**src/rtl/vm_pkg.sv**
```systemverilog
// rtl/vm_pkg.sv - vending machine shared types: FSM states, coin denominations, change width
// Shared by the change dispenser and the vending machine controller.
package vm_pkg;

  localparam int CHG_W = 4;
  typedef logic [CHG_W-1:0] chg_t;

  localparam chg_t DENOM1 = chg_t'(1);
  localparam chg_t DENOM2 = chg_t'(2);

  typedef enum logic [2:0] {
    ST_IDLE,
    ST_SELECT,
    ST_REQ,
    ST_WAIT_REL,
    ST_DONE,
    ST_FAULT
  } state_t;

  function automatic logic is_busy(state_t s);
    return (s == ST_SELECT) || (s == ST_REQ) || (s == ST_WAIT_REL);
  endfunction

endpackage

```
**src/rtl/change_dispenser_if.sv**
```systemverilog
// rtl/change_dispenser_if.sv - vending machine / hopper side signals of the change dispenser
// master drives change requests and hopper status; slave is the dispenser.
interface change_dispenser_if;

  vm_pkg::chg_t chg_in;
  logic         chg_load;
  logic         ack;
  logic         empty1;
  logic         empty2;
  logic         clr_fault;
  logic         ej1;
  logic         ej2;
  logic         busy;
  logic         done;
  logic         fault;
  vm_pkg::chg_t remaining;

  modport master (
    output chg_in, chg_load, ack, empty1, empty2, clr_fault,
    input  ej1, ej2, busy, done, fault, remaining
  );

  modport slave (
    input  chg_in, chg_load, ack, empty1, empty2, clr_fault,
    output ej1, ej2, busy, done, fault, remaining
  );

endinterface

```
**src/rtl/ack_timer.sv**
```systemverilog
// rtl/ack_timer.sv - counts REQ cycles without hopper ack
// o_expired flags the cycle whose increment would reach ACK_TIMEOUT.
module ack_timer #(
  parameter int ACK_TIMEOUT = 15
) (
  input  logic clk,
  input  logic rst,
  input  logic i_clr,
  input  logic i_en,
  output logic o_expired
);

  localparam int CNT_W = $clog2(ACK_TIMEOUT + 1);

  logic [CNT_W-1:0] r_count;

  always_ff @(posedge clk) begin
    if (rst || i_clr) begin
      r_count <= '0;
    end else if (i_en) begin
      r_count <= r_count + 1'b1;
    end
  end

  assign o_expired = i_en && (r_count == CNT_W'(ACK_TIMEOUT - 1));

endmodule

```
**src/rtl/change_dispenser.sv**
```systemverilog
// rtl/change_dispenser.sv - coin change dispenser FSM driving 1- and 2-unit hoppers
// Pays out latched change largest-coin-first, one hopper request at a time.
module change_dispenser
  import vm_pkg::*;
#(
  parameter int ACK_TIMEOUT = 15
) (
  input logic               clk,
  input logic               rst,
  change_dispenser_if.slave io_bus
);

  state_t r_state, w_state_nxt;
  chg_t   r_remaining, w_rem_nxt;
  chg_t   r_denom, w_denom_nxt;
  logic   r_ej1, r_ej2, r_busy, r_done, r_fault;
  logic   w_tmr_clr, w_tmr_en, w_expired;

  assign w_tmr_en = (r_state == ST_REQ) && !io_bus.ack;

  ack_timer #(.ACK_TIMEOUT(ACK_TIMEOUT)) u_ack_timer (
    .clk      (clk),
    .rst      (rst),
    .i_clr    (w_tmr_clr),
    .i_en     (w_tmr_en),
    .o_expired(w_expired)
  );

  always_comb begin
    w_state_nxt = r_state;
    w_rem_nxt   = r_remaining;
    w_denom_nxt = r_denom;
    w_tmr_clr   = 1'b0;
    case (r_state)
      ST_IDLE: begin
        if (io_bus.chg_load) begin
          if (io_bus.chg_in != '0) begin
            w_state_nxt = ST_SELECT;
            w_rem_nxt   = io_bus.chg_in;
          end else begin
            w_state_nxt = ST_DONE;
            w_rem_nxt   = '0;
          end
        end
      end
      ST_SELECT: begin
        // Empty flags only matter here; a request already issued is never withdrawn
        if (r_remaining == '0) begin
          w_state_nxt = ST_DONE;
        end else if ((r_remaining >= DENOM2) && !io_bus.empty2) begin
          w_denom_nxt = DENOM2;
          w_state_nxt = ST_REQ;
          w_tmr_clr   = 1'b1;
        end else if (!io_bus.empty1) begin
          w_denom_nxt = DENOM1;
          w_state_nxt = ST_REQ;
          w_tmr_clr   = 1'b1;
        end else begin
          w_state_nxt = ST_FAULT;
        end
      end
      ST_REQ: begin
        if (io_bus.ack) begin
          w_rem_nxt   = r_remaining - r_denom;
          w_state_nxt = ST_WAIT_REL;
        end else if (w_expired) begin
          w_state_nxt = ST_FAULT;
        end
      end
      ST_WAIT_REL: begin
        if (!io_bus.ack) begin
          w_state_nxt = ST_SELECT;
        end
      end
      ST_DONE: begin
        w_rem_nxt   = '0;
        w_state_nxt = ST_IDLE;
      end
      ST_FAULT: begin
        if (io_bus.clr_fault) begin
          w_rem_nxt   = '0;
          w_state_nxt = ST_IDLE;
        end
      end
      default: begin
        w_rem_nxt   = '0;
        w_state_nxt = ST_IDLE;
      end
    endcase
  end

  always_ff @(posedge clk) begin
    if (rst) begin
      r_state     <= ST_IDLE;
      r_remaining <= '0;
      r_denom     <= DENOM1;
      r_ej1       <= 1'b0;
      r_ej2       <= 1'b0;
      r_busy      <= 1'b0;
      r_done      <= 1'b0;
      r_fault     <= 1'b0;
    end else begin
      r_state     <= w_state_nxt;
      r_remaining <= w_rem_nxt;
      r_denom     <= w_denom_nxt;
      // Outputs decode the next state so they switch together with the state they describe
      r_ej1       <= (w_state_nxt == ST_REQ) && (w_denom_nxt == DENOM1);
      r_ej2       <= (w_state_nxt == ST_REQ) && (w_denom_nxt == DENOM2);
      r_busy      <= is_busy(w_state_nxt);
      r_done      <= (w_state_nxt == ST_DONE);
      r_fault     <= (w_state_nxt == ST_FAULT);
    end
  end

  assign io_bus.ej1       = r_ej1;
  assign io_bus.ej2       = r_ej2;
  assign io_bus.busy      = r_busy;
  assign io_bus.done      = r_done;
  assign io_bus.fault     = r_fault;
  assign io_bus.remaining = r_remaining;

endmodule

```
**src/flat_wrapper.sv**
```systemverilog
// flat-port wrapper written by rule: the top's interface ports become plain ports
module change_dispenser_flat import vm_pkg::*;
#(
  parameter int ACK_TIMEOUT = 15
)
  (clk, rst, io_bus_chg_in, io_bus_chg_load, io_bus_ack, io_bus_empty1, io_bus_empty2, io_bus_clr_fault, io_bus_ej1, io_bus_ej2, io_bus_busy, io_bus_done, io_bus_fault, io_bus_remaining);
  change_dispenser_if io_bus_i ();
  input logic clk;
  input logic rst;
  input wire logic [$bits(io_bus_i.chg_in)-1:0] io_bus_chg_in;
  input wire logic [$bits(io_bus_i.chg_load)-1:0] io_bus_chg_load;
  input wire logic [$bits(io_bus_i.ack)-1:0] io_bus_ack;
  input wire logic [$bits(io_bus_i.empty1)-1:0] io_bus_empty1;
  input wire logic [$bits(io_bus_i.empty2)-1:0] io_bus_empty2;
  input wire logic [$bits(io_bus_i.clr_fault)-1:0] io_bus_clr_fault;
  output wire logic [$bits(io_bus_i.ej1)-1:0] io_bus_ej1;
  output wire logic [$bits(io_bus_i.ej2)-1:0] io_bus_ej2;
  output wire logic [$bits(io_bus_i.busy)-1:0] io_bus_busy;
  output wire logic [$bits(io_bus_i.done)-1:0] io_bus_done;
  output wire logic [$bits(io_bus_i.fault)-1:0] io_bus_fault;
  output wire logic [$bits(io_bus_i.remaining)-1:0] io_bus_remaining;
  assign io_bus_i.chg_in = io_bus_chg_in;
  assign io_bus_i.chg_load = io_bus_chg_load;
  assign io_bus_i.ack = io_bus_ack;
  assign io_bus_i.empty1 = io_bus_empty1;
  assign io_bus_i.empty2 = io_bus_empty2;
  assign io_bus_i.clr_fault = io_bus_clr_fault;
  assign io_bus_ej1 = io_bus_i.ej1;
  assign io_bus_ej2 = io_bus_i.ej2;
  assign io_bus_busy = io_bus_i.busy;
  assign io_bus_done = io_bus_i.done;
  assign io_bus_fault = io_bus_i.fault;
  assign io_bus_remaining = io_bus_i.remaining;
  change_dispenser #(.ACK_TIMEOUT(ACK_TIMEOUT)) u_core (.clk(clk), .rst(rst), .io_bus(io_bus_i));
endmodule
```
**config.mk**
```make
export PLATFORM = asap7
export DESIGN_NAME = change_dispenser_flat
export DESIGN_NICKNAME = d
export VERILOG_FILES = /design/src/rtl/vm_pkg.sv /design/src/rtl/change_dispenser_if.sv /design/src/rtl/ack_timer.sv /design/src/rtl/change_dispenser.sv /design/src/flat_wrapper.sv
export SDC_FILE = /design/constraint.sdc
export NUM_CORES = 1
export LEC_CHECK = 0
export ABC_CLOCK_PERIOD_IN_PS = 370
export BUFFER_PORTS_ARGS = -buffer_cell BUFx2_ASAP7_75t_R
export CELL_PAD_IN_SITES_DETAIL_PLACEMENT = 0
export CELL_PAD_IN_SITES_GLOBAL_PLACEMENT = 1
export CORE_MARGIN = 1
export CORE_UTILIZATION = 44
export CORNER = TC
export DETAILED_ROUTE_END_ITERATION = 12
export PLACE_DENSITY = 0.8
export SLEW_MARGIN = 30
export SYNTH_ARGS = -nofsm -noshare
export SYNTH_HDL_FRONTEND = slang
export SYNTH_HIERARCHICAL = 1
export SYNTH_MINIMUM_KEEP_SIZE = 0
export SYNTH_SLANG_ARGS = --single-unit
```
**constraint.sdc**
```tcl
# times in ps, capacitances in fF
create_clock -name clk -period 370 [get_ports clk]
set_input_delay 74 -clock clk [delete_from_list [all_inputs] [get_ports clk]]
set_output_delay 74 -clock clk [all_outputs]
set_load 1 [all_outputs]
```
# [Yosys cells after proc, flatten, opt, wreduce, memory -nomap -nowiden]
# Index checks and enable logic that the tools add are counted.
[word_totals] regBits=20 latchBits=0 mem_bits_rw=0 romBits=0 inputBits=11 out_inout_bits=9 n_memories=0
[classes] addsub=2 multipliers=0 div=0 order_cmp=1 eq_ne=15 shift=0 mux=23 n_bitwise=1 reduce_logical=15
[op_table] op="2-to-1 mux 4 bit" count=8
[op_table] op="2-to-1 mux 3 bit" count=9
[op_table] op="one-hot mux 4 bit (4 select lines)" count=1
[op_table] op="one-hot mux 3 bit (5 select lines)" count=1
[op_table] op="== test 3 x 2 -> 1 bit, second input constant" count=4
[op_table] op="== test 3 bit, second input constant" count=3
[op_table] op="== test 3 x 1 -> 1 bit, second input constant" count=2
[op_table] op="inequality test 2 bit, second input constant" count=3
[op_table] op="logical AND 1 bit" count=5
[op_table] op="adder 4 x 1 -> 4 bit, second input constant" count=1
[op_table] op="== test 4 x 1 -> 1 bit, second input constant" count=1
[op_table] op="== test 4 x 2 -> 1 bit, second input constant" count=1
[op_table] op="== test 4 bit, second input constant" count=1
[op_table] op=">= comparator 4 x 2 -> 1 bit, second input constant" count=1
[op_table] op="zero test 4 bit" count=1
[op_table] op="2-to-1 mux 1 bit" count=4
[op_table] op="AND reduction 4 bit" count=1
[op_table] op="nonzero test 4 bit" count=1
[op_table] op="subtractor 4 bit" count=1
[op_table] op="zero test 3 bit" count=1
[op_table] op="logical OR 1 bit" count=3
[op_table] op="zero test 1 bit" count=2
[op_table] op="OR reduction 2 bit" count=1
[op_table] op="NOT 1 bit" count=1

# [Depth between registers and ports, before layout]
# Gate-level depths: netlist of the first run.
[depth] ltp_word=9 ltp_mapped=8

# [Hierarchy]
# Netlist of the first run, hierarchy kept.
[modules_own_cells] module="change_dispenser" instances=1 cells_each=108 area_per_inst_um2=13.355 seq_area_each_um2=4.666
[modules_own_cells] module="ack_timer" instances=1 cells_each=23 area_per_inst_um2=3.178 seq_area_each_um2=1.166

# [Worst setup path after synthesis of the first run]
# Ideal clock, no wire load.
[synth_timing] path_type="reg-to-reg" start="reg u_core.r_state[1]" end="reg u_core.r_fault (netlist: u_core/io_bus.fault)" setup_ps=16.8 arrival_time_ps=308.9 required_time_ps=353.2 setup_slack_ps=44.3 stages_incl_launch_ff=9 path_buffers=0 period_less_slack_ps=325.7 cell_sequence="DFFHQNx1 INVx1 AND3x1 AND2x2 AND5x1 AND5x1 OR4x1 AND2x2 AND2x2"
[synth_via] elab_chain_len=7
[synth_rtl] element="start, declared" line_no="change_dispenser.sv:13" source="state_t r_state, w_state_nxt;"
[synth_rtl] element="start signal, assigned" line_no="change_dispenser.sv:103" source="r_state <= w_state_nxt;"
[synth_rtl] element="== test 3 x 2 -> 1 bit" line_no="change_dispenser.sv:19" source="assign w_tmr_en = (r_state == ST_REQ) && !io_bus.ack;"
[synth_rtl] element="logical AND 1 bit" line_no="change_dispenser.sv:19"
[synth_rtl] element="named net u_core.w_tmr_en" line_no="change_dispenser.sv:17" source="logic w_tmr_clr, w_tmr_en, w_expired;"
[synth_rtl] element="logical AND 1 bit" line_no="ack_timer.sv:25" source="assign o_expired = i_en && (r_count == CNT_W'(ACK_TIMEOUT - 1));"
[synth_rtl] element="named net u_core.w_expired" line_no="change_dispenser.sv:17"
[synth_rtl] element="2-to-1 mux 3 bit" line_no="change_dispenser.sv:66" source="end else if (w_expired) begin"
[synth_rtl] element="2-to-1 mux 3 bit" line_no="change_dispenser.sv:63" source="if (io_bus.ack) begin"
[synth_rtl] element="one-hot mux 3 bit (5 select lines)" line_no="change_dispenser.sv:34" source="case (r_state)"
[synth_rtl] element="== test 3 bit" line_no="change_dispenser.sv:111" source="r_fault <= (w_state_nxt == ST_FAULT);"
[synth_rtl] element="end signal, assigned" line_no="change_dispenser.sv:111"
[synth_rtl] element="end, declared" line_no="change_dispenser.sv:16" source="logic r_ej1, r_ej2, r_busy, r_done, r_fault;"
# The timed path passes the listed nets, and every way through them passes these cells.
# A chain may end at the register's enable or synchronous reset.

# [Final worst setup path of the first run]
[layout_timing] start="reg u_core.r_state[1]" end="reg u_core.r_done (netlist: u_core/io_bus.done)"
[layout_via] elab_chain_len=7
[layout_rtl] element="== test 3 x 2 -> 1 bit" line_no="change_dispenser.sv:19"
[layout_rtl] element="logical AND 1 bit" line_no="change_dispenser.sv:19"
[layout_rtl] element="named net u_core.w_tmr_en" line_no="change_dispenser.sv:17"
[layout_rtl] element="logical AND 1 bit" line_no="ack_timer.sv:25"
[layout_rtl] element="named net u_core.w_expired" line_no="change_dispenser.sv:17"
[layout_rtl] element="2-to-1 mux 3 bit" line_no="change_dispenser.sv:66"
[layout_rtl] element="2-to-1 mux 3 bit" line_no="change_dispenser.sv:63"
[layout_rtl] element="one-hot mux 3 bit (5 select lines)" line_no="change_dispenser.sv:34"
[layout_rtl] element="== test 3 bit" line_no="change_dispenser.sv:110" source="r_done <= (w_state_nxt == ST_DONE);"
[layout_rtl] element="end signal, assigned" line_no="change_dispenser.sv:110"
[layout_rtl] element="end, declared" line_no="change_dispenser.sv:16"
# The timed path passes the listed nets, and every way through them passes these cells.

==> results of run 1 <==
-- sequential cells by signal (all words and copies together), names as in the netlist --
signal	cells
u_core/r_state	3
u_core/io_bus.ej1	1
u_core/u_ack_timer/r_count	4
u_core/r_denom	4
u_core/io_bus.fault	1
u_core/io_bus.busy	1
u_core/io_bus.done	1
u_core/io_bus.ej2	1
u_core/io_bus.remaining	4
-- synthesized netlist by cell type, types with 2 or more instances --
library cell	n
AND2x2	8
AND3x1	9
AND3x2	2
AND4x1	4
AND5x1	4
AO21x1	4
AO221x1	4
AOI211x1	2
AOI21x1	2
BUFx2	2
DFFHQNx1	20
INVx1	21
INVx2	3
NAND2x1	7
NOR2x1	4
NOR2x2	2
OA211x2	2
OA21x2	3
OAI21x1	4
OR2x2	3
OR3x1	4
OR4x1	2
XNOR2x2	3
XOR2x2	2
-- cell type report --
type / count / share of cell area [%]
Clock buffer: 4 / 1.72
Tap cell: 44 / 6.59
Sequential cell: 20 / 29.9
Inverter: 24 / 5.61
Multi-Input combinational cell: 84 / 48.1
Timing Repair Buffer: 21 / 8.01
-- routing by layer --
metal,up-vias,wire length (um),track usage [%]
M1,495,-,-
M2,643,122,12.6
M3,55,125,9.74
M4,15,21,2.31
M5,0,11,2.36
M6,0,0,0
M7,-,0,0
-- power breakdown --
group / switching [mW] / internal, mW
clock network: 0.0198 / 0.0133
logic: 0.0321 / 0.0360
registers: 0.00660 / 0.0733
-- through the flow --
stage	cells	power (mW)	instance area, um2	setup slack, ps	util, %
2_1_floorplan	131	0.139	16.5	44.3	-
3_3_place_gp	193	0.151	19.1	47.6	52.8
3_5_place_dp	193	0.151	19.1	46.9	52.8
4_1_cts	197	0.182	19.5	42.1	53.7
5_1_grt	197	0.187	19.5	29.8	53.7
6_report	197	0.181	19.5	42.8	53.7
-- logic make-up (layout without fill, tap and decap cells) --
kind of cell,count (synthesis),count (layout)
compound gates,24,24
xor+xnor,5,5
fa+ha+maj,2,2
buf+inv,27,49
flops,20,20
simple gates,53,53
-- worst paths after layout --
kind	endpoint	start
setup / recovery	u_core/io_bus.done$_SDFF_PP0_	u_core/r_state[1]$_SDFF_PP0_
hold reg to reg	u_core/r_denom[3]$_SDFF_PP0_	u_core/r_denom[3]$_SDFF_PP0_
hold / removal	u_core/io_bus.busy$_SDFF_PP0_	rst
setup reg to reg	u_core/io_bus.done$_SDFF_PP0_	u_core/r_state[1]$_SDFF_PP0_
==> run summary, run 1 <==
WP data arrival - 364 ps
CP Launch Type - flip-flop
Largest net degree at the start of global routing - 12
Asr flop ratio synth - 0%
Largest area contributor in the netlist - DFFHQNx1
Syn Inst Count - 131
Main synth FF type - DFFHQNx1
Critical path depth - 8
Syn. warnings - 34
Final WL - 280 um
Register area share after synthesis - 35.3%
1st-pass router iterations - 3
Number of setup buffers added after CTS - 0
Hold Crit Depth - 2
Chip height - 8.13 um
Total GRT Usage - 5.48%
Simple-Gate Fraction of Synth Area - 31.8%
Largest family of logic cells by synthesized area - simple AND/OR/NAND/NOR gates
Clock root buffer - BUFx2
Nets@finish - 166
Final GP Congestion - 0.489
CP cell instances - INVx1 > AND3x1 > AND2x2 > AND5x1 > AND5x1 > OR4x1 > AND2x2 > AND2x2
Top cells by area, synth - DFFHQNx1 35%, INVx1 5.6%, AND3x1 4.8%
CTS tree - done
FILL cells - 210
Slowest stage delay, CP - 59 ps
Fin Setup TNS - 0 ps
Clock transition at the registers of the reported paths - 34 ps
Kind of critical path - flip-flop to flip-flop
H-tree Lvls - 1
Yosys top cell area share - 35.3%
Final count of negative-setup-slack endpoints - 0
Via count - 1208
IO buf count - 19
Synth-to-Final Area Change - 17.8%
FMAX - 3060 MHz
Core footprint - 36.2 um2
Delay-heaviest family, CP - simple AND/OR/NAND/NOR gates
Total CTS buffers - 3
DRC Markers - 0
CP required - 407 ps
Max Cap Viol - 0
Die area - 66.1 um2
Post-route minimum period - 327 ps
Hold Buf Count CTS - 0
Clock buffer depth - 2
Inserted Diodes - 0
RSZ-0062 raised after global routing - false
Die X - 8.13 um
Yosys cell types - 34
Final antenna-violating net count - 0
Share of cells above drive strength 1 - 38.6%
VDD IR-drop max - 2.62 mV
Skew-Pair Late Insertion Delay - 47 ps
Post-synthesis xor/xnor area fraction - 4.85%
Status - completed
Syn nets - 143
Slew Limit Fails - 0
Complex-gate fraction of the synthesized area - 18.0%
Initial Util - 45.6%
Slowest CP cell - DFFHQNx1
Post-CTS sizing - 0
Synth Cell Area - 16.5 um2
Crit. End Element - flip-flop
Yosys reg bits - 20
Pwr dens - 9300 nW/um2
Post-synthesis area per instance - 0.126 um2
Slew headroom - 79.5%
Most common cell after layout, fill and taps aside - BUFx2
Reg2Reg Setup Slack - 43 ps
Worst-path fanout max - 6
Worst-Margin Slew - 65.6 ps
WHS - 49.5 ps
Sink Count - 20
FP Rows - 22
Vias per inst - 6.13
Routed wire per std cell - 1.42 um
I/O pins - 20
Cell mode on critical path - AND2x2
Vias in the first global route - 1141
Post-synthesis adder-cell area fraction - 2.03%
Worst hold path class - input pin to flip-flop
Final hold violation count - 0
Clock Skew - 3.65 ps
Reg2Reg Depth - 8
Multi-input logic area - 9.37 um2
Buffers & Inverters on Critical Path - 1
Most frequent cells in the layout - 22 x BUFx2, 21 x INVx1, 20 x DFFHQNx1
Leakage power - 16.0 nW
DR iter-0 viols - 33
First-pass GRT wire length - 468 um
Final worst path period share - 88.4%
GR Overflow Total - 0
Post-detailed-placement half-perimeter wirelength - 223 um
Sequential cell area - 5.83 um2
No activity file was read; power rests on OpenSTA's default activity.
==> inputs of run 2 (changes only) <==
--- a/config.mk
+++ b/config.mk
@@ -14,6 +14,7 @@
 export CORNER = TC
 export DETAILED_ROUTE_END_ITERATION = 12
 export PLACE_DENSITY = 0.8
+export RECOVER_POWER = 50
 export SLEW_MARGIN = 30
 export SYNTH_ARGS = -nofsm -noshare
 export SYNTH_HDL_FRONTEND = slang
==> run summary, run 2 (synthesis results as in run 1) <==
FILL cells - 212 (was 210)
Sink Count - 20 (unchanged)
Clock buffer depth - 2 (unchanged)
Core footprint - 36.2 um2 (unchanged)
IO buf count - 19 (unchanged)
Cell mode on critical path - AND2x2 (unchanged)
Inserted Diodes - 0 (unchanged)
Total GRT Usage - 5.48% (unchanged)
Final count of negative-setup-slack endpoints - 0 (unchanged)
Clock network fraction of total power - 18.3% (about the same)
VDD IR-drop max - 2.62 mV (about the same)
Initial Util - 45.6% (unchanged)
Status - completed (unchanged)
Post-CTS sizing - 0 (unchanged)
Final non-filler cell total - 197 (unchanged)
Worst-path fanout max - 6 (unchanged)
Worst hold path class - input pin to flip-flop (unchanged)
Sw power - 58.1 uW (was 58.5 uW)
Clock root buffer - BUFx2 (unchanged)
Worst-Margin Slew - 65.2 ps (was 65.6 ps)
Setup slack at placement - 46.9 ps (unchanged)
RSZ-0062 raised after global routing - false (unchanged)
Slew headroom - 79.6% (was 79.5%)
Kind of critical path - flip-flop to flip-flop (unchanged)
Nets@finish - 166 (unchanged)
FP Rows - 22 (unchanged)
DR iter-0 viols - 41 (was 33)
H-tree Lvls - 1 (unchanged)
Seq pwr share - 44.3% (was 44.1%)
Gate power share - 37.4% (was 37.6%)
Hold Buf Count CTS - 0 (unchanged)
Slew Limit Fails - 0 (unchanged)
Crit. End Element - flip-flop (unchanged)
Final worst path period share - 88.4% (about the same)
Via count - 1209 (was 1208)
Skew-Pair Late Insertion Delay - 47 ps (about the same)
Final WL - 281 um (was 280 um)
DP Area - 19.1 um2 (unchanged)
Pwr dens - 9300 nW/um2 (about the same)
Most common cell after layout, fill and taps aside - BUFx2 (unchanged)
Placed cells - 193 (unchanged)
GR Overflow Total - 0 (unchanged)
Routed wire per std cell - 1.43 um (was 1.42 um)
Slowest stage delay, CP - 58 ps (was 59 ps)
Most frequent cells in the layout - 23 x BUFx2, 21 x INVx1, 20 x DFFHQNx1 (was 22 x BUFx2, 21 x INVx1, 20 x DFFHQNx1)
CP required - 407 ps (about the same)
Final GP Congestion - 0.489 (unchanged)
WP data arrival - 364 ps (about the same)
Post-detailed-placement half-perimeter wirelength - 223 um (unchanged)
Number of setup buffers added after CTS - 0 (unchanged)
Final Cell Area - 19.4 um2 (was 19.5 um2)
Leakage power - 15.8 nW (was 16.0 nW)
Wl on M2 - 122 um (unchanged)
Buffers & Inverters on Critical Path - 1 (unchanged)
I/O pins - 20 (unchanged)
Sw Share - 32.2% (was 32.3%)
Fin Setup TNS - 0 ps (unchanged)
Total CTS buffers - 3 (unchanged)
Final antenna-violating net count - 0 (unchanged)
Delay-heaviest family, CP - simple AND/OR/NAND/NOR gates (unchanged)
Final hold violation count - 0 (unchanged)
Share of cells above drive strength 1 - 37.9% (was 38.6%)
Post-route minimum period - 327 ps (about the same)
P_int - 122 uW (was 123 uW)
Slowest CP cell - DFFHQNx1 (unchanged)
Max Cap Viol - 0 (unchanged)
CP Launch Type - flip-flop (unchanged)
Final critical-path setup slack - 42.8 ps (about the same)
First-pass GRT wire length - 468 um (unchanged)
Clock Skew - 3.65 ps (about the same)
M4 wire len - 21 um (unchanged)
Vias per inst - 6.14 (was 6.13)
Post-layout util - 53.5% (was 53.7%)
Chip height - 8.13 um (unchanged)
CTS tree - done (unchanged)
Synth-to-Final Area Change - 17.4% (was 17.8%)
DRC Markers - 0 (unchanged)
1st-pass router iterations - 2 (was 3)
Die area - 66.1 um2 (unchanged)
Die X - 8.13 um (unchanged)
M3 routed WL - 126 um (was 125 um)
Clock transition at the registers of the reported paths - 34 ps (about the same)
Largest net degree at the start of global routing - 12 (unchanged)
FMAX - 3060 MHz (about the same)
CP cell instances - INVx1 > AND3x1 > AND2x2 > AND5x1 > AND5x1 > OR4x1 > AND2x2 > AND2x2 (unchanged)
Vias in the first global route - 1141 (unchanged)
run 2: cell types whose count changed in the layout (fill, tap and decap cells not counted):
cell,before,now
NOR2x1,4,5
BUFx2,22,23
BUFx3,2,1
NOR2x2,2,1
run 2: power groups by stage:
| stage | combinational [mW] | clock (mW) | sequential [mW] |
|---|---|---|---|
| floorplan | 0.0561 | 0 | 0.0826 |
| global placement | 0.0680 | 0 | 0.0828 |
| detailed placement | 0.0681 | 0 | 0.0829 |
| CTS | 0.0683 | 0.0336 | 0.0799 |
| global route | 0.0707 | 0.0355 | 0.0803 |
| finish | 0.0675 | 0.0331 | 0.0799 |
run 2: final timing paths:
kind                              endpoint                    startpoint  depth (start not counted)  slack [ps]
max          u_core/io_bus.done$_SDFF_PP0_  u_core/r_state[1]$_SDFF_PP0_                          8          43
min          u_core/io_bus.busy$_SDFF_PP0_                           rst                          2          49
max reg2reg  u_core/io_bus.done$_SDFF_PP0_  u_core/r_state[1]$_SDFF_PP0_                          8          43
min reg2reg   u_core/r_denom[3]$_SDFF_PP0_  u_core/r_denom[3]$_SDFF_PP0_                          2          68
run 2: per-layer routing:
metal	vias to the layer above	GRT usage, %	part of all wire (%)
M1	495	-	-
M2	637	12.6	43
M3	62	9.74	45
M4	15	2.31	7.5
M5	0	2.36	3.9
M6	0	0	0
M7	-	0	0
run 2: stage by stage:
step	hold slack (ps)	power (mW)
2_1_floorplan	65.6	0.139
3_3_place_gp	68.8	0.151
3_5_place_dp	69.3	0.151
4_1_cts	49.0	0.182
5_1_grt	48.0	0.187
6_report	49.5	0.180
run 2: layout make-up:
| class | count | area, um2 | share of cell area (%) |
|---|---|---|---|
| Tap cell | 44 | 1.28 | 6.61 |
| Sequential cell | 20 | 5.83 | 30.1 |
| Multi-Input combinational cell | 84 | 9.32 | 48.0 |
| Timing Repair Buffer | 21 | 1.55 | 7.96 |
| Inverter | 24 | 1.09 | 5.63 |
| Clock buffer | 4 | 0.335 | 1.73 |
==> inputs of run 3 (changes only) <==
--- a/config.mk
+++ b/config.mk
@@ -5,15 +5,14 @@
 export SDC_FILE = /design/constraint.sdc
 export NUM_CORES = 1
 export LEC_CHECK = 0
+export ABC_AREA = 1
 export ABC_CLOCK_PERIOD_IN_PS = 370
 export BUFFER_PORTS_ARGS = -buffer_cell BUFx2_ASAP7_75t_R
-export CELL_PAD_IN_SITES_DETAIL_PLACEMENT = 0
-export CELL_PAD_IN_SITES_GLOBAL_PLACEMENT = 1
 export CORE_MARGIN = 1
-export CORE_UTILIZATION = 44
+export CORE_UTILIZATION = 58
 export CORNER = TC
 export DETAILED_ROUTE_END_ITERATION = 12
-export PLACE_DENSITY = 0.8
+export PLACE_DENSITY = 0.81
 export RECOVER_POWER = 50
 export SLEW_MARGIN = 30
 export SYNTH_ARGS = -nofsm -noshare
==> run summary, run 3 <==
Status - completed (unchanged)
Synth-to-Final Area Change - 13.1% (was 17.4%)
Post-CTS sizing - 0 (unchanged)
Hold Buf Count CTS - 0 (unchanged)
Largest net degree at the start of global routing - 12 (unchanged)
Main synth FF type - DFFHQNx1 (unchanged)
Worst reg2reg path endpoint - u_core/io_bus.busy$_SDFF_PP0_ (was u_core/io_bus.done$_SDFF_PP0_)
Pwr dens - 8160 nW/um2 (was 9300 nW/um2)
Final GP Congestion - 0.494 (was 0.489)
Clock network fraction of total power - 17.8% (was 18.3%)
Leakage power - 19.1 nW (was 15.8 nW)
Syn Inst Count - 166 (was 131)
GR Layer Usage M3 - 14.9% (was 9.74%)
IO buf count - 19 (unchanged)
Final worst path period share - 87.5% (was 88.4%)
DR iter-0 viols - 20 (was 41)
Sw power - 71.4 uW (was 58.1 uW)
Slew headroom - 77.3% (was 79.6%)
Reg2Reg Depth - 12 (was 8)
P_int - 116 uW (was 122 uW)
Routed wire per std cell - 1.32 um (was 1.43 um)
Total GRT Usage - 6.99% (was 5.48%)
DRC Markers - 0 (unchanged)
Most common cell in the synthesized netlist - INVx1 (unchanged)
CP required - 408 ps (was 407 ps)
GRT M4 Usage - 2.13% (was 2.31%)
Yosys cell types - 27 (was 34)
Cell mode on critical path - NOR2x2 (was AND2x2)
Total CTS buffers - 3 (unchanged)
Synth Cell Area - 20.4 um2 (was 16.5 um2)
Sink Count - 20 (unchanged)
I/O pins - 20 (unchanged)
Clock transition at the registers of the reported paths - 37 ps (was 34 ps)
Post-synthesis area per instance - 0.123 um2 (was 0.126 um2)
Worst hold path class - input pin to flip-flop (unchanged)
Slew Limit Fails - 0 (unchanged)
FP Rows - 21 (was 22)
Skew-Pair Late Insertion Delay - 47 ps (about the same)
Kind of critical path - flip-flop to flip-flop (unchanged)
Worst-path fanout max - 5 (was 6)
Top cells by area, synth - DFFHQNx1 29%, NOR2x2 10%, NAND2x1 9.0% (was DFFHQNx1 35%, INVx1 5.6%, AND3x1 4.8%)
Die area - 62.8 um2 (was 66.1 um2)
VDD IR-drop max - 4.24 mV (was 2.62 mV)
Peak-usage layer in the global routing report - M3 (was M2)
Chip height - 7.92 um (was 8.13 um)
Synth cell count leaders - 30 x INVx1, 21 x NAND2x1, 20 x DFFHQNx1 (was 21 x INVx1, 20 x DFFHQNx1, 9 x AND3x1)
Die X - 7.92 um (was 8.13 um)
Max Cap Viol - 0 (unchanged)
Inserted Diodes - 0 (unchanged)
RSZ-0062 raised after global routing - false (unchanged)
Clock root buffer - BUFx2 (unchanged)
Final hold violation count - 0 (unchanged)
Clock buffer depth - 2 (unchanged)
Worst-Margin Slew - 72.5 ps (was 65.2 ps)
Yosys reg bits - 20 (unchanged)
Seq pwr share - 40.4% (was 44.3%)
Crit. End Element - flip-flop (unchanged)
Post-layout util - 69.0% (was 53.5%)
Vias in the first global route - 1378 (was 1141)
Slowest stage delay, CP - 68 ps (was 58 ps)
Fin Setup TNS - 0 ps (unchanged)
Final non-filler cell total - 231 (was 197)
Gate power share - 41.8% (was 37.4%)
H-tree Lvls - 1 (unchanged)
Hold_sp - rst (unchanged)
Final antenna-violating net count - 0 (unchanged)
CP Launch Type - flip-flop (unchanged)
Syn. warnings - 34 (unchanged)
Hold EP - u_core/io_bus.remaining[1]$_SDFFE_PP0P_ (was u_core/io_bus.busy$_SDFF_PP0_)
First-pass GRT wire length - 546 um (was 468 um)
1st-pass router iterations - 3 (was 2)
Register area share after synthesis - 28.7% (was 35.3%)
GR Overflow Total - 0 (unchanged)
Slowest CP cell - DFFHQNx1 (unchanged)
CP cell instances - NAND2x2 > NOR2x2 > AND2x4 > AND4x2 > INVx1 > AOI211x1 > NOR2x1 > NAND2x1 > NOR2x2 > NAND2x2 > INVx2 > NOR2x2 (was INVx1 > AND3x1 > AND2x2 > AND5x1 > AND5x1 > OR4x1 > AND2x2 > AND2x2)
Share of cells above drive strength 1 - 33.3% (was 37.9%)
FILL cells - 182 (was 212)
Syn nets - 178 (was 143)
CTS tree - done (unchanged)
Post-route minimum period - 324 ps (was 327 ps)
Initial Util - 61.0% (was 45.6%)
Final WL - 305 um (was 281 um)
Vias per inst - 5.53 (was 6.14)
FMAX - 3090 MHz (was 3060 MHz)
Clock Skew - 4.77 ps (was 3.65 ps)
Most frequent cells in the layout - 32 x INVx1, 24 x NAND2x1, 22 x BUFx2 (was 23 x BUFx2, 21 x INVx1, 20 x DFFHQNx1)
Core footprint - 33.4 um2 (was 36.2 um2)
Number of setup buffers added after CTS - 0 (unchanged)
Yosys top cell area share - 28.7% (was 35.3%)
Asr flop ratio synth - 0% (unchanged)
Final count of negative-setup-slack endpoints - 0 (unchanged)
Largest area contributor in the netlist - DFFHQNx1 (unchanged)
Hold Crit Depth - 2 (unchanged)
Placed cells - 227 (was 193)
Most common cell after layout, fill and taps aside - INVx1 (was BUFx2)
Reg2Reg Setup Slack - 46 ps (was 43 ps)
GR Util M2 - 14.4% (was 12.6%)
Post-detailed-placement half-perimeter wirelength - 270 um (was 223 um)
WP data arrival - 362 ps (was 364 ps)
Reg-to-reg startpoint - u_core/r_state[0]$_SDFF_PP0_ (was u_core/r_state[1]$_SDFF_PP0_)
Nets@finish - 202 (was 166)
Design Power - 188 uW (was 180 uW)
Via count - 1277 (was 1209)
Sw Share - 38.0% (was 32.2%)
[run 3: worst max path at each step]
stage                                 start                             to  slack (ps)  cells after the start
3_5_place_dp                     io_bus_ack  u_core/io_bus.busy$_SDFF_PP0_          36                     12
5_1_grt        u_core/r_state[0]$_SDFF_PP0_  u_core/io_bus.busy$_SDFF_PP0_          31                     12
2_1_floorplan  u_core/r_state[0]$_SDFF_PP0_  u_core/io_bus.busy$_SDFF_PP0_          38                     12
3_3_place_gp                     io_bus_ack  u_core/io_bus.busy$_SDFF_PP0_          42                     12
6_report       u_core/r_state[0]$_SDFF_PP0_  u_core/io_bus.busy$_SDFF_PP0_          46                     12
4_1_cts        u_core/r_state[1]$_SDFF_PP0_  u_core/io_bus.busy$_SDFF_PP0_          42                     11
[run 3: cells by family (layout without fill, tap and decap cells)]
| group | Yosys count | after routing | share of synthesized area [%] |
|---|---|---|---|
| AND/OR/NAND/NOR | 71 | 71 | 40.0 |
| XOR/XNOR | 4 | 4 | 3.15 |
| buffers and inverters | 39 | 62 | 9.96 |
| adder cells (fa/ha/maj) | 1 | 1 | 1.00 |
| AO/OA/AOI/OAI | 31 | 31 | 17.2 |
| flip-flops | 20 | 20 | 28.7 |
[run 3: power groups by stage]
stage	Clock (mW)	Combinational, mW	Sequential [mW]
3_5_place_dp	0	0.0801	0.0792
3_3_place_gp	0	0.0791	0.0791
5_1_grt	0.0357	0.0821	0.0764
2_1_floorplan	0	0.0686	0.0791
6_report	0.0335	0.0785	0.0760
4_1_cts	0.0341	0.0802	0.0763
[run 3: layout make-up]
type / count / area (um2) / share of cell area (%)
clock buffer: 4 / 0.335 / 1.46
inverter: 37 / 1.75 / 7.60
multi-input combinational: 107 / 12.3 / 53.5
sequential: 20 / 5.83 / 25.3
tap: 42 / 1.22 / 5.32
timing repair buffer: 21 / 1.56 / 6.78
[run 3: per-stage QoR]
step           hold WS, ps  setup slack [ps]  instance area, um2
6_report              48.3              46.2                23.0
4_1_cts               48.1              41.9                23.3
3_3_place_gp          68.7              41.8                22.9
5_1_grt               49.1              30.5                23.0
3_5_place_dp          70.1              36.3                22.9
2_1_floorplan         66.3              38.0                20.4
[run 3: layer usage]
| layer | part of all wire (%) | wire length, um | vias to the layer above |
|---|---|---|---|
| M3 | 50 | 154 | 40 |
| M7 | 0 | 0 | - |
| M6 | 0 | 0 | 0 |
| M2 | 37 | 114 | 672 |
| M4 | 6.2 | 19 | 15 |
| M1 | - | - | 550 |
| M5 | 5.6 | 17 | 0 |
[run 3: critical path, delay by kind of cell, from the launching register on]
kind | cells | cell delay [ps]
flops | 1 | 68
buf+inv | 2 | 24
simple gates | 9 | 203
compound gates | 1 | 18
